===== config.mk =====
export PLATFORM = ihp-sg13g2
export DESIGN_NAME = sensor_cmd_ctrl
export DESIGN_NICKNAME = d
export VERILOG_FILES = /design/src/rtl/sensor_cmd_ctrl_pkg.sv /design/src/rtl/sensor_resp_fmt.sv /design/src/rtl/sensor_cmd_ctrl.sv
export SDC_FILE = /design/constraint.sdc
export NUM_CORES = 1
export LEC_CHECK = 0
export BUFFER_PORTS_ARGS = -buffer_cell sg13g2_buf_2
export CORE_ASPECT_RATIO = 1.75
export CORE_MARGIN = 18
export CORE_UTILIZATION = 35
export CTS_BUF_LIST = sg13g2_buf_4 sg13g2_buf_8 sg13g2_buf_16
export DETAILED_ROUTE_END_ITERATION = 12
export PLACE_DENSITY = 0.66
export SETUP_SLACK_MARGIN = 0.5
export SYNTH_ARGS = -nofsm -noshare
export SYNTH_HDL_FRONTEND = slang
export SYNTH_SLANG_ARGS = --single-unit

===== constraint.sdc =====
create_clock -name clock -period 1.5 [get_ports clock]
set_input_delay 0.225 -clock clock [delete_from_list [all_inputs] [get_ports clock]]
set_output_delay 0.225 -clock clock [all_outputs]
set_load 0.05 [all_outputs]

===== src/rtl/sensor_cmd_ctrl_pkg.sv =====
// Shared encodings for the sensor command controller: FSM states, command and response codes.
// Optional checksum verification is enabled with the SENSOR_CHECKSUM_EN macro.
package sensor_cmd_ctrl_pkg;

    typedef enum logic [2:0] {
        ST_IDLE,
        ST_CHECK,
        ST_START,
        ST_WAIT,
        ST_FORMAT,
        ST_SEND,
        ST_HOLD
    } state_e;

    localparam logic [7:0] CMD_STATUS    = 8'd0;
    localparam logic [7:0] CMD_TEMP      = 8'd1;
    localparam logic [7:0] CMD_HUM       = 8'd2;
    localparam logic [7:0] CMD_TEMP_CONT = 8'd3;
    localparam logic [7:0] CMD_HUM_CONT  = 8'd4;
    localparam logic [7:0] CMD_STOP_TEMP = 8'd5;
    localparam logic [7:0] CMD_STOP_HUM  = 8'd6;

    localparam logic [7:0] RSP_STATUS     = 8'h07;
    localparam logic [7:0] RSP_HUM        = 8'h08;
    localparam logic [7:0] RSP_TEMP       = 8'h09;
    localparam logic [7:0] RSP_STOP_TEMP  = 8'h0A;
    localparam logic [7:0] RSP_STOP_HUM   = 8'h0B;
    localparam logic [7:0] RSP_BAD_CMD    = 8'h0C;
    localparam logic [7:0] RSP_BAD_ADDR   = 8'h0D;
    localparam logic [7:0] RSP_CHKSUM     = 8'h1E;
    localparam logic [7:0] RSP_SENSOR_ERR = 8'h1F;
    localparam logic [7:0] RSP_FILL       = 8'hFF;

    // A sensor that is absent or stuck drives the bus high, giving this frame.
    localparam logic [39:0] ERR_FRAME = '1;

    function automatic logic [15:0] resp_word(input logic [7:0] code, input logic [7:0] payload);
        return {code, payload};
    endfunction

endpackage


===== src/rtl/sensor_resp_fmt.sv =====
// Combinational response builder: request validation codes and sensor-frame formatting.
// With SENSOR_CHECKSUM_EN defined the frame checksum byte is verified.
module sensor_resp_fmt
    import sensor_cmd_ctrl_pkg::*;
#(
    parameter int ADDR_W = 5,
    parameter int DATA_W = 40
) (
    input  logic [7:0]        cmd_i,
    input  logic [7:0]        addr_i,
    input  logic [DATA_W-1:0] frame_i,
    output logic              chk_err_o,
    output logic [15:0]       chk_resp_o,
    output logic [15:0]       fmt_resp_o
);

    logic [7:0] hum_int;
    logic [7:0] temp_int;

    assign hum_int  = frame_i[39:32];
    assign temp_int = frame_i[23:16];

`ifdef SENSOR_CHECKSUM_EN
    logic [7:0] csum;
    assign csum = frame_i[39:32] + frame_i[31:24] + frame_i[23:16] + frame_i[15:8];
`else
    logic unused_chk_bits;
    assign unused_chk_bits = ^{frame_i[31:24], frame_i[15:0]};
`endif

    always_comb begin
        chk_err_o  = 1'b1;
        chk_resp_o = resp_word(RSP_BAD_CMD, RSP_FILL);
        if (cmd_i > CMD_STOP_HUM) begin
            chk_resp_o = resp_word(RSP_BAD_CMD, RSP_FILL);
        end else if ((addr_i >> ADDR_W) != 8'd0) begin
            chk_resp_o = resp_word(RSP_BAD_ADDR, RSP_FILL);
        end else if (cmd_i == CMD_STOP_TEMP || cmd_i == CMD_STOP_HUM) begin
            // Stop requests reaching validation never have a matching continuous mode.
            chk_resp_o = resp_word(RSP_BAD_CMD, RSP_FILL);
        end else begin
            chk_err_o = 1'b0;
        end
    end

    always_comb begin
        fmt_resp_o = resp_word(RSP_BAD_CMD, RSP_FILL);
        if (frame_i == DATA_W'(ERR_FRAME)) begin
            fmt_resp_o = resp_word(RSP_SENSOR_ERR, RSP_FILL);
        end
`ifdef SENSOR_CHECKSUM_EN
        else if (csum != frame_i[7:0]) begin
            fmt_resp_o = resp_word(RSP_CHKSUM, RSP_FILL);
        end
`endif
        else begin
            case (cmd_i)
                CMD_STATUS:                fmt_resp_o = resp_word(RSP_STATUS, RSP_FILL);
                CMD_TEMP, CMD_TEMP_CONT:   fmt_resp_o = resp_word(RSP_TEMP, temp_int);
                CMD_HUM, CMD_HUM_CONT:     fmt_resp_o = resp_word(RSP_HUM, hum_int);
                default:                   fmt_resp_o = resp_word(RSP_BAD_CMD, RSP_FILL);
            endcase
        end
    end

endmodule


===== src/rtl/sensor_cmd_ctrl.sv =====
// Sensor command controller: request capture, sensor handshake with timeout, continuous sampling.
// Build with SENSOR_CHECKSUM_EN defined to reject frames whose checksum byte does not match.
module sensor_cmd_ctrl
    import sensor_cmd_ctrl_pkg::*;
#(
    parameter int ADDR_W      = 5,
    parameter int DATA_W      = 40,
    parameter int TIMEOUT_CYC = 12500000,
    parameter int PERIOD_CYC  = 50000000
) (
    input  logic              clock,
    input  logic              reset_n,
    input  logic              new_data,
    input  logic [7:0]        command,
    input  logic [7:0]        address,
    input  logic              sensor_valid,
    input  logic [DATA_W-1:0] data_sensor,
    output logic              sensor_start,
    output logic [ADDR_W-1:0] sensor_addr,
    input  logic              tx_ready,
    output logic              send_data_tx,
    output logic [15:0]       buffer_tx,
    output logic              busy
);

    localparam int TMO_W = (TIMEOUT_CYC > 1) ? $clog2(TIMEOUT_CYC) : 1;
    localparam int PER_W = (PERIOD_CYC > 1) ? $clog2(PERIOD_CYC) : 1;
    localparam logic [TMO_W-1:0] TMO_MAX = TMO_W'(TIMEOUT_CYC - 1);
    localparam logic [PER_W-1:0] PER_MAX = PER_W'(PERIOD_CYC - 1);

    state_e             state_q, state_d;
    logic [7:0]         cmd_q, cmd_d;
    logic [7:0]         addr_q, addr_d;
    logic [DATA_W-1:0]  frame_q, frame_d;
    logic [15:0]        resp_q, resp_d;
    logic [TMO_W-1:0]   tmo_q, tmo_d;
    logic [PER_W-1:0]   per_q, per_d;
    logic               cont_q, cont_d;
    logic               pend_q, pend_d;

    logic               chk_err;
    logic [15:0]        chk_resp;
    logic [15:0]        fmt_resp;
    logic               stop_match;
    logic [15:0]        stop_resp;

    sensor_resp_fmt #(
        .ADDR_W (ADDR_W),
        .DATA_W (DATA_W)
    ) u_fmt (
        .cmd_i      (cmd_q),
        .addr_i     (addr_q),
        .frame_i    (frame_q),
        .chk_err_o  (chk_err),
        .chk_resp_o (chk_resp),
        .fmt_resp_o (fmt_resp)
    );

    // A stop only counts when it names the running mode and the address being sampled.
    assign stop_match = new_data && (address == addr_q) &&
                        ((cmd_q == CMD_TEMP_CONT && command == CMD_STOP_TEMP) ||
                         (cmd_q == CMD_HUM_CONT  && command == CMD_STOP_HUM));
    assign stop_resp  = (cmd_q == CMD_TEMP_CONT) ? resp_word(RSP_STOP_TEMP, RSP_FILL)
                                                 : resp_word(RSP_STOP_HUM, RSP_FILL);

    always_comb begin
        state_d = state_q;
        cmd_d   = cmd_q;
        addr_d  = addr_q;
        frame_d = frame_q;
        resp_d  = resp_q;
        cont_d  = cont_q;
        pend_d  = pend_q;
        case (state_q)
            ST_IDLE: begin
                if (new_data) begin
                    cmd_d   = command;
                    addr_d  = address;
                    state_d = ST_CHECK;
                end
            end
            ST_CHECK: begin
                pend_d = 1'b0;
                if (chk_err) begin
                    resp_d  = chk_resp;
                    state_d = ST_SEND;
                end else begin
                    cont_d  = (cmd_q == CMD_TEMP_CONT) || (cmd_q == CMD_HUM_CONT);
                    state_d = ST_START;
                end
            end
            ST_START: state_d = ST_WAIT;
            ST_WAIT: begin
                if (cont_q && stop_match) pend_d = 1'b1;
                if (sensor_valid) begin
                    frame_d = data_sensor;
                    state_d = ST_FORMAT;
                end else if (tmo_q == TMO_MAX) begin
                    resp_d  = resp_word(RSP_SENSOR_ERR, RSP_FILL);
                    state_d = ST_SEND;
                end
            end
            ST_FORMAT: begin
                resp_d  = fmt_resp;
                state_d = ST_SEND;
            end
            ST_SEND: begin
                if (cont_q && stop_match) pend_d = 1'b1;
                if (tx_ready) state_d = cont_q ? ST_HOLD : ST_IDLE;
            end
            ST_HOLD: begin
                if (pend_q || stop_match) begin
                    resp_d  = stop_resp;
                    cont_d  = 1'b0;
                    pend_d  = 1'b0;
                    state_d = ST_SEND;
                end else if (per_q == PER_MAX) begin
                    state_d = ST_START;
                end
            end
            default: state_d = ST_IDLE;
        endcase

        // Counters run only while staying in their state, so any entry restarts them at zero.
        tmo_d = (state_q == ST_WAIT && state_d == ST_WAIT) ? tmo_q + TMO_W'(1) : '0;
        per_d = (state_q == ST_HOLD && state_d == ST_HOLD) ? per_q + PER_W'(1) : '0;
    end

    always_ff @(posedge clock or negedge reset_n) begin
        if (!reset_n) begin
            state_q <= ST_IDLE;
            cmd_q   <= '0;
            addr_q  <= '0;
            frame_q <= '0;
            resp_q  <= '0;
            tmo_q   <= '0;
            per_q   <= '0;
            cont_q  <= 1'b0;
            pend_q  <= 1'b0;
        end else begin
            state_q <= state_d;
            cmd_q   <= cmd_d;
            addr_q  <= addr_d;
            frame_q <= frame_d;
            resp_q  <= resp_d;
            tmo_q   <= tmo_d;
            per_q   <= per_d;
            cont_q  <= cont_d;
            pend_q  <= pend_d;
        end
    end

    assign sensor_start = (state_q == ST_START);
    assign sensor_addr  = addr_q[ADDR_W-1:0];
    assign send_data_tx = (state_q == ST_SEND);
    assign buffer_tx    = resp_q;
    assign busy         = (state_q != ST_IDLE);

endmodule


==> flow_summary.json, run 1 <==
{
  "r2r_end": "buffer_tx[6]",
  "synth_seq_cells": 124,
  "root_buffer": "buf_8",
  "place_congestion": 0.501,
  "grt_pass1_wl_um": 35800,
  "synthFlopType": "dfrbpq_1",
  "slew_headroom": 0.902,
  "startpoint_type": "flip-flop",
  "reg2regPathDepth": 9,
  "avgSynthCellArea_um2": 19.7,
  "tightestPinTransition_ns": 0.246,
  "htree_levels": 5,
  "num_io_pins": 85,
  "end_kind": "flip-flop",
  "cts_inserted_buffers": 49,
  "synthDistinctLibCells": 33,
  "dp.cells": 666,
  "p_clk_frac": 0.377,
  "final_cells": 814,
  "dr.pass1.iters": 4,
  "grt_max_degree": 17,
  "drv_fanout": 1,
  "critical_path_class": "flip-flop to flip-flop",
  "regToRegSetupSlack_ns": 0.15,
  "syn_to_final_growth_pct": 42.2,
  "grt_pass1_vias": 5105,
  "drt-metal2-wl_um": 13700,
  "cts.path.max_buffers": 3,
  "yosysTopAreaCellShare": 0.563,
  "viasPerCell": 6.04,
  "finish.utilization": 0.504,
  "fp.dieW_um": 169,
  "cts_tree": "built",
  "p_sw_mw": 2.45,
  "cpLargestDelayFamily": "simple AND/OR/NAND/NOR gates",
  "min-delay-start": "sensor_valid",
  "final.period_utilization": 0.900,
  "drc_errors": 0,
  "internal_power_mw": 9.34,
  "slowest_stage": "dfrbpq_2",
  "drtIter0Drc": 228,
  "cp_data_arrival_time_ns": 1.57,
  "place_hpwl_um": 16200,
  "metal3WireLength_um": 9410,
  "multiInputGateArea_mm2": 0.00457,
  "max_stage_delay_ns": 0.18,
  "totalWireLength_um": 23500,
  "critical_path_buf_inv_count": 3,
  "final-hold-violation-count": 0,
  "netlist_area_mm2": 0.0108,
  "highest-signal-layer": "Metal4",
  "fp.dieArea_mm2": 0.0452,
  "pwr-share-comb": 0.164,
  "synth_most_common_cell": "dfrbpq_1",
  "cp_cell_sequence": "or2_1, nor3_2, buf_2, and4_1, a21o_2, nand3_1, buf_4, buf_8, a22oi_1",
  "setup_viol": 0,
  "ys_seq_area_frac": 0.563,
  "sequentialPowerShare": 0.459,
  "switching_share": 0.207,
  "clock-sinks": 124,
  "antenna_left": 0,
  "drv_cap": 0,
  "clk_pin_slew_ns": 0.03,
  "vias": 4915,
  "violations": "fanout limit",
  "synth_area_leaders": "dfrbpq_1, mux2_1, xor2_1",
  "maxSlewViolCount": 0,
  "clock_latency_ns": 0.37,
  "yosys_warnings": 1,
  "post-route-min-period_ns": 1.35,
  "start_util": 0.354,
  "min_path_cells": 2,
  "antenna_found_initial": 0,
  "hold_path_class": "input port to flip-flop",
  "holdWs_ns": 0.0291,
  "core_mm2": 0.0304,
  "metal4_length_um": 415,
  "syn_inst": 548,
  "grt_overflow": 0,
  "fmax_mhz": 740,
  "io_buffers": 81,
  "final-seq-area_mm2": 0.00613,
  "die_y_um": 268,
  "p_leak_nw": 1090,
  "worstPathRequired_ns": 1.72,
  "grt_usage": 0.0699,
  "reg2reg_from": "cmd_q[3]",
  "status": "finished, violations left",
  "holdPathEnd": "tmo_q[3]",
  "power_density_mw_per_mm2": 768,
  "drive_gt1_frac": 0.383,
  "clock_skew_ns": 0.00637,
  "wl_per_cell_um": 28.9,
  "synth_top_cell_by_area": "dfrbpq_1",
  "cp_max_fo": 6,
  "antenna_cells": 0,
  "rsz0062_at_grt": "true",
  "ir_worst_vdd_uv": 25900,
  "layout.nets": 870,
  "rows": 61,
  "tapCellCount": 0,
  "fillCellCount": 1610,
  "synth_commonest_cells": "dfrbpq_1, mux2_1, nor2_1, nand4_1, xor2_1"
}
cell type report:
cell class,count,area share
clock buffer,49,0.0981
sequential,124,0.400
tie,3,0.00142
timing repair buffer,245,0.191
inverter,24,0.00923
clock inverter,7,0.00248
multi-input combinational,362,0.298
stage by stage:
stage | area, um^2 | TNS (ns) | setup WS (ns) | power [mW]
after floorplan | 11200 | 0 | 0.181 | 6.54
after global placement | 11900 | 0 | 0.00257 | 6.87
after detailed placement | 11900 | -0.0655 | -0.0182 | 6.90
after CTS | 14800 | 0 | 0.164 | 11.7
after global routing | 15300 | 0 | 0.0374 | 12.2
final | 15300 | 0 | 0.149 | 11.8
worst reg2reg max path, stage by stage, from the launching register on:
cell and delay [ns]:
dfrbpq_2 0.18, or2_1 0.12, nor3_2 0.11, buf_2 0.12, and4_1 0.17, a21o_2 0.13
nand3_1 0.08, buf_4 0.12, buf_8 0.09, a22oi_1 0.08
cell families (layout without fill, tap and decap cells):
| logic type | after synthesis | in the layout | share of synthesized area |
|---|---|---|---|
| muxes | 58 | 58 | 0.0976 |
| and+or+nand+nor | 204 | 204 | 0.175 |
| xor gates and xnor gates | 58 | 58 | 0.0781 |
| AOI/OAI and AO/OA | 42 | 42 | 0.0405 |
| other | 1 | 3 | 0.000673 |
| DFF | 124 | 124 | 0.563 |
| buffers and inverters | 61 | 325 | 0.0453 |
metal layers:
metal	up-vias	GRT usage
Metal2	2319	0.189
Metal5	-	0
Metal4	0	0.00119
Metal1	2525	-
Metal3	71	0.0996
power groups by stage:
stage	sequential, mW	combinational, mW	clock (mW)
2_1_floorplan	5.37	1.17	0
5_1_grt	5.45	2.08	4.65
4_1_cts	5.39	1.84	4.46
3_3_place_gp	5.41	1.45	0
6_report	5.41	1.94	4.44
3_5_place_dp	5.42	1.47	0
how the worst max path moves through the flow:
stage                     cells after the start  startpoint       endpoint  slack (ns)
after global placement                        7    per_q[2]      per_q[15]       0.003
after CTS                                     8   tmo_q[11]   buffer_tx[6]        0.16
final                                         9    cmd_q[3]   buffer_tx[6]        0.15
after detailed placement                      7    per_q[2]       per_q[7]       -0.02
after global routing                          8   tmo_q[11]   buffer_tx[6]        0.04
after floorplan                               9  address[2]  buffer_tx[10]        0.18
what timing repair did:
| item | CTS | global route |
|---|---|---|
| hold buffers | 0 | 0 |
| hold endpoints to repair | 0 | 0 |
| setup endpoints to repair | 127 | 134 |
| pin swaps | 67 | 37 |
| gates resized for setup | 134 | 53 |
| setup buffers | 68 | 24 |
cells in the final DEF, fill, tap and decap left out, types with 15 or more instances in the layout:
cell type,Yosys,routed
a22oi_1,18,18
nand3_1,15,15
buf_1,24,100
xor2_1,33,33
xnor2_1,25,25
inv_1,24,29
dfrbpq_1,124,92
mux2_1,58,58
nand4_1,33,33
buf_16,0,27
buf_8,3,63
nor2_2,1,44
dfrbpq_2,0,32
nand2_1,24,16
buf_2,6,93
sequential cells by signal (all words and copies together), names as in the netlist:
signal     count
state_q        3
tmo_q         24
frame_q       40
buffer_tx     13
pend_q         1
cmd_q          8
per_q         26
addr_q         8
cont_q         1
No activity file was read; power rests on OpenSTA's default activity.
==> run 2: changes to the inputs <==
- REMOVE_ABC_BUFFERS: not set -> 1
==> run 2 against run 1 <==
Compared with the run above:
- non-clock buffer count down 25
- setup slack got worse by 0.034 ns
- critical endpoint is now buffer_tx[0]
- global-route usage decreased by 0.56 points
- total power down 2.3%
- sequential share of layout area is 2.2 points higher
- combinational power fell by 12%
- hold slack better by 0.023 ns
- largest cell class unchanged
- first-iteration DRC count grew 41%
- utilization decreased by 2.7 points
- fmax down 2.5%
- the run still ends with fanout limit unresolved
==> flow_summary.json, run 2 (same netlist as run 1, synthesis figures left out) <==
{
  "maxSlewViolCount": 0,
  "post-route-min-period_ns": 1.38,
  "p_leak_nw": 1120,
  "fp.dieArea_mm2": 0.0452,
  "clk_pin_slew_ns": 0.02,
  "largest_register_ffs": 40,
  "min_path_cells": 2,
  "grt_pass1_wl_um": 33400,
  "final-seq-area_mm2": 0.00612,
  "wl_per_cell_um": 27.6,
  "clock_skew_ns": 0.0115,
  "place_hpwl_um": 15200,
  "cp_max_fo": 7,
  "antenna_found_initial": 0,
  "drc_errors": 0,
  "holdPathEnd": "frame_q[0]",
  "critical_path_class": "flip-flop to flip-flop",
  "fillCellCount": 1652,
  "totalWireLength_um": 21700,
  "cts_inserted_buffers": 49,
  "cts.path.max_buffers": 3,
  "vias": 4825,
  "antenna_left": 0,
  "place_congestion": 0.526,
  "die_y_um": 268,
  "startpoint": "tmo_q[15]",
  "num_io_pins": 85,
  "clock_latency_ns": 0.36,
  "io_buffers": 81,
  "syn_to_final_growth_pct": 34.6,
  "drv_fanout": 1,
  "worstPathRequired_ns": 1.72,
  "clock-sinks": 124,
  "setup_viol": 0,
  "layout.nets": 845,
  "final_cell_mix": "dfrbpq_1, buf_1, buf_2",
  "fp.dieW_um": 169,
  "fin_setup_tns_ns": 0,
  "violations": "fanout limit",
  "metal3WireLength_um": 8240,
  "largest-register": "frame_q",
  "cp_cell_sequence": "and4_1, and2_1, nand4_1, o21ai_1, nand3_1, buf_4, buf_8, a22oi_1",
  "slowest_stage": "dfrbpq_1",
  "r2r_end": "buffer_tx[0]",
  "grt_usage": 0.0643,
  "grt_pass1_vias": 4994,
  "startpoint_type": "flip-flop",
  "start_util": 0.354,
  "cpLargestDelayFamily": "simple AND/OR/NAND/NOR gates",
  "metal4_length_um": 616,
  "end_kind": "flip-flop",
  "slew_headroom": 0.899,
  "power_density_mw_per_mm2": 793,
  "grt_overflow": 0,
  "tightestPinTransition_ns": 0.253,
  "drv_cap": 0,
  "drt-metal2-wl_um": 12800,
  "status": "finished, violations left",
  "fmax_mhz": 722,
  "viasPerCell": 6.14,
  "cts_tree": "built",
  "antenna_cells": 0,
  "final-hold-violation-count": 0,
  "multiInputGateArea_mm2": 0.00447,
  "finish.utilization": 0.477,
  "reg.largest.list": "frame_q (40), per_q (26), tmo_q (24)",
  "reg2reg_from": "tmo_q[15]",
  "dr.pass1.iters": 4,
  "final.period_utilization": 0.923,
  "final_cells": 786,
  "hold_path_class": "input port to flip-flop",
  "final_common_cell": "dfrbpq_1",
  "rows": 61,
  "root_buffer": "buf_8",
  "drtIter0Drc": 321,
  "critical_path_buf_inv_count": 2,
  "grt_max_degree": 17,
  "max_stage_delay_ns": 0.22,
  "reg2regPathDepth": 8,
  "drive_gt1_frac": 0.327,
  "htree_levels": 5,
  "dp.cells": 663,
  "cp_data_arrival_time_ns": 1.60,
  "rsz0062_at_grt": "true",
  "min-delay-start": "data_sensor[0]",
  "core_mm2": 0.0304,
  "tapCellCount": 0,
  "regToRegSetupSlack_ns": 0.12,
  "ir_worst_vdd_uv": 8520
}
-- run 2: through the flow --
| step | worst slack (ns) | instance area, um^2 | hold WS (ns) | power (mW) |
|---|---|---|---|---|
| 2_1_floorplan | -0.267 | 10400 | 0.281 | 6.28 |
| 3_3_place_gp | 0.0589 | 11700 | 0.298 | 6.77 |
| 3_5_place_dp | 0.0360 | 11700 | 0.292 | 6.82 |
| 4_1_cts | 0.0989 | 14100 | 0.00602 | 11.4 |
| 5_1_grt | 0.0344 | 14500 | 0.0220 | 11.9 |
| 6_report | 0.115 | 14500 | 0.0524 | 11.5 |
-- run 2: layout make-up --
type | instances | share of cell area
tie | 3 | 0.00150
clock buffer | 49 | 0.104
clock inverter | 4 | 0.00150
timing repair buffer | 220 | 0.155
inverter | 24 | 0.00912
multi-input combinational | 362 | 0.308
sequential | 124 | 0.421
-- run 2: worst max path at each step --
stage,end,slack [ns],depth (start not counted)
after floorplan,per_q[12],-0.27,6
after global placement,buffer_tx[5],0.06,9
after detailed placement,buffer_tx[0],0.04,9
after CTS,buffer_tx[0],0.1,8
after global routing,buffer_tx[0],0.03,8
final,buffer_tx[0],0.12,8
-- run 2: what timing repair did --
action	4_1_cts	5_1_grt
endpoints found under the hold margin	0	1
hold buffers	0	1
cloned	0	0
gates resized for setup	90	58
setup endpoints to repair	123	130
setup buffers	50	19
pin swaps	46	40
-- run 2: where the power goes --
part | switching (mW) | internal, mW
clock | 1.24 | 3.16
sequential | 0.274 | 5.14
combinational | 0.844 | 0.857
total | 2.35 | 9.16
-- run 2: per-layer routing --
metal | up-vias | GRT usage | part of all wire
Metal2 | 2247 | 0.180 | 0.59
Metal4 | 0 | 0 | 0.028
Metal1 | 2473 | - | -
Metal5 | - | 0 | 0
Metal3 | 105 | 0.0874 | 0.38
==> run 3: changes to the inputs <==
- CORE_UTILIZATION: 35 -> 52
- PLACE_DENSITY: 0.66 -> 0.88
==> run 3 against run 2 <==
Compared with the run above:
- the flow finishes with violations (fanout limit, setup timing)
- largest cell class unchanged
- wire length grew 59%
- cell area grew 5.6%
- register-to-register slack lost 0.17 ns
- setup slack lost 0.17 ns
- non-clock buffer count grew 23
- global-route usage grew 5.8 points
- total power grew 6.9%
- critical path type unchanged
- via count grew 26%
==> flow_summary.json, run 3 (same netlist as run 1, synthesis figures left out) <==
{
  "num_io_pins": 85,
  "drive_gt1_frac": 0.396,
  "place_congestion": 0.554,
  "cp_data_arrival_time_ns": 1.82,
  "htree_levels": 5,
  "grt_pass1_wl_um": 43500,
  "vias": 6083,
  "power_density_mw_per_mm2": 803,
  "status": "finished, violations left",
  "p_leak_nw": 499,
  "ir_worst_vdd_uv": 13800,
  "grt_pass1_vias": 5628,
  "largest-register": "frame_q",
  "slew_headroom": 0.890,
  "drv_cap": 0,
  "fmax_mhz": 642,
  "drc_errors": 0,
  "totalWireLength_um": 34500,
  "final_common_cell": "buf_1",
  "critical_path_class": "flip-flop to flip-flop",
  "clock_skew_ns": 0.0217,
  "metal4_length_um": 5720,
  "dp.cells": 656,
  "post-route-min-period_ns": 1.56,
  "grt_usage": 0.122,
  "fin_setup_tns_ns": -0.315,
  "reg.largest.list": "frame_q (40), per_q (26), tmo_q (24)",
  "setup_viol": 19,
  "max_stage_delay_ns": 0.23,
  "grt_max_degree": 17,
  "worstPathRequired_ns": 1.77,
  "startpoint_type": "flip-flop",
  "drtIter0Drc": 676,
  "maxSlewViolCount": 0,
  "layout.nets": 868,
  "core_mm2": 0.0205,
  "metal3WireLength_um": 11500,
  "violations": "fanout limit, setup timing",
  "cp_common_cell": "buf_1",
  "tapCellCount": 0,
  "wl_per_cell_um": 42.7,
  "drv_fanout": 1,
  "start_util": 0.526,
  "drt-metal2-wl_um": 17100,
  "grt_overflow": 0,
  "slowest_stage": "and4_1",
  "cts_tree": "built",
  "tightestPinTransition_ns": 0.276,
  "syn_to_final_growth_pct": 42.1,
  "fin_ws_ns": -0.0574,
  "critical_path_buf_inv_count": 5,
  "cts.path.max_buffers": 3,
  "dr.pass1.iters": 4,
  "largest_register_ffs": 40,
  "startpoint": "tmo_q[10]",
  "final_cells": 809,
  "clock_latency_ns": 0.39,
  "final_cell_mix": "buf_1, buf_2, dfrbpq_1",
  "place_hpwl_um": 15500,
  "die_y_um": 227,
  "root_buffer": "buf_8",
  "cp_cell_sequence": "buf_1, nand3_1, nor4_2, and4_1, buf_1, buf_1, or3_2, buf_2, buf_1, nor2_1",
  "cts_inserted_buffers": 49,
  "antenna_left": 0,
  "cpLargestDelayFamily": "simple AND/OR/NAND/NOR gates",
  "final.period_utilization": 1.04,
  "antenna_cells": 0,
  "min-delay-start": "data_sensor[16]",
  "fp.dieW_um": 145,
  "io_buffers": 81,
  "clock-sinks": 124,
  "cp_max_fo": 6,
  "end_kind": "flip-flop",
  "final-hold-violation-count": 0,
  "rsz0062_at_grt": "true",
  "reg2reg_from": "tmo_q[10]",
  "viasPerCell": 7.52,
  "fp.dieArea_mm2": 0.0328,
  "antenna_found_initial": 0,
  "hold_path_class": "input port to flip-flop",
  "rows": 50,
  "clk_pin_slew_ns": 0.03
}
## run 3: cell types whose count changed in the layout (fill, tap and decap cells not counted), moves of 2 or more
cell / before / now
nor2_2: 27 / 50
and2_2: 1 / 4
dfrbpq_2: 24 / 37
buf_4: 5 / 10
buf_1: 95 / 99
dfrbpq_1: 100 / 87
nor2_1: 31 / 8
nor3_1: 5 / 3
buf_2: 92 / 90
buf_16: 16 / 26
buf_8: 60 / 67
and2_1: 9 / 6
nor3_2: 7 / 9
## run 3: power by group
part	switching (mW)	total (mW)	internal, mW
sequential	0.363	5.53	5.16
clock	1.43	4.60	3.17
combinational	1.14	2.18	1.05
## run 3: repair_timing
action                                 in CTS  in global routing
pin swaps                                  88                 60
endpoints found under the hold margin       0                  0
hold buffers                                0                  0
resized for setup                         149                104
setup buffers                              72                 28
setup endpoints to repair                 124                139
## run 3: final timing paths
check                           slack [ns]     endpoint  depth (start not counted)
worst max-delay path                 -0.06    tmo_q[13]                         10
worst min-delay path                  0.03  frame_q[16]                          2
worst max register to register       -0.06    tmo_q[13]                         10
worst min register to register        0.32     cmd_q[4]                          1
max in group asynchronous             0.81    per_q[14]                          3
min in group asynchronous             0.10  frame_q[23]                          1
## run 3: layout make-up
type | instances | area [um^2]
multi-input cells | 362 | 4570
clock buffers | 49 | 1500
repair buffers | 243 | 2940
fillers | 673 | 5170
inverters | 24 | 132
tie cells | 3 | 21.8
flip-flops and latches | 124 | 6140
clock inverters | 4 | 21.8
## run 3: metrics by stage
stage                     instance area [um^2]  hold slack [ns]  setup slack, ns  total power [mW]  utilization
after floorplan                          10400            0.281           -0.267              6.28            -
after global placement                   11700            0.293          -0.0136              6.72        0.570
after detailed placement                 11700            0.292          -0.0465              6.80        0.570
after CTS                                14500           0.0170            0.126              11.5        0.707
after global routing                     15300          -0.0114           -0.115              12.6        0.748
final                                    15300           0.0303          -0.0574              12.3        0.748
## run 3: metal layers
layer / track usage / share of wire / vias up
Metal1: - / - / 2513
Metal2: 0.349 / 0.50 / 2936
Metal3: 0.143 / 0.33 / 604
Metal4: 0.0294 / 0.17 / 30
Metal5: 0 / 0.0036 / -
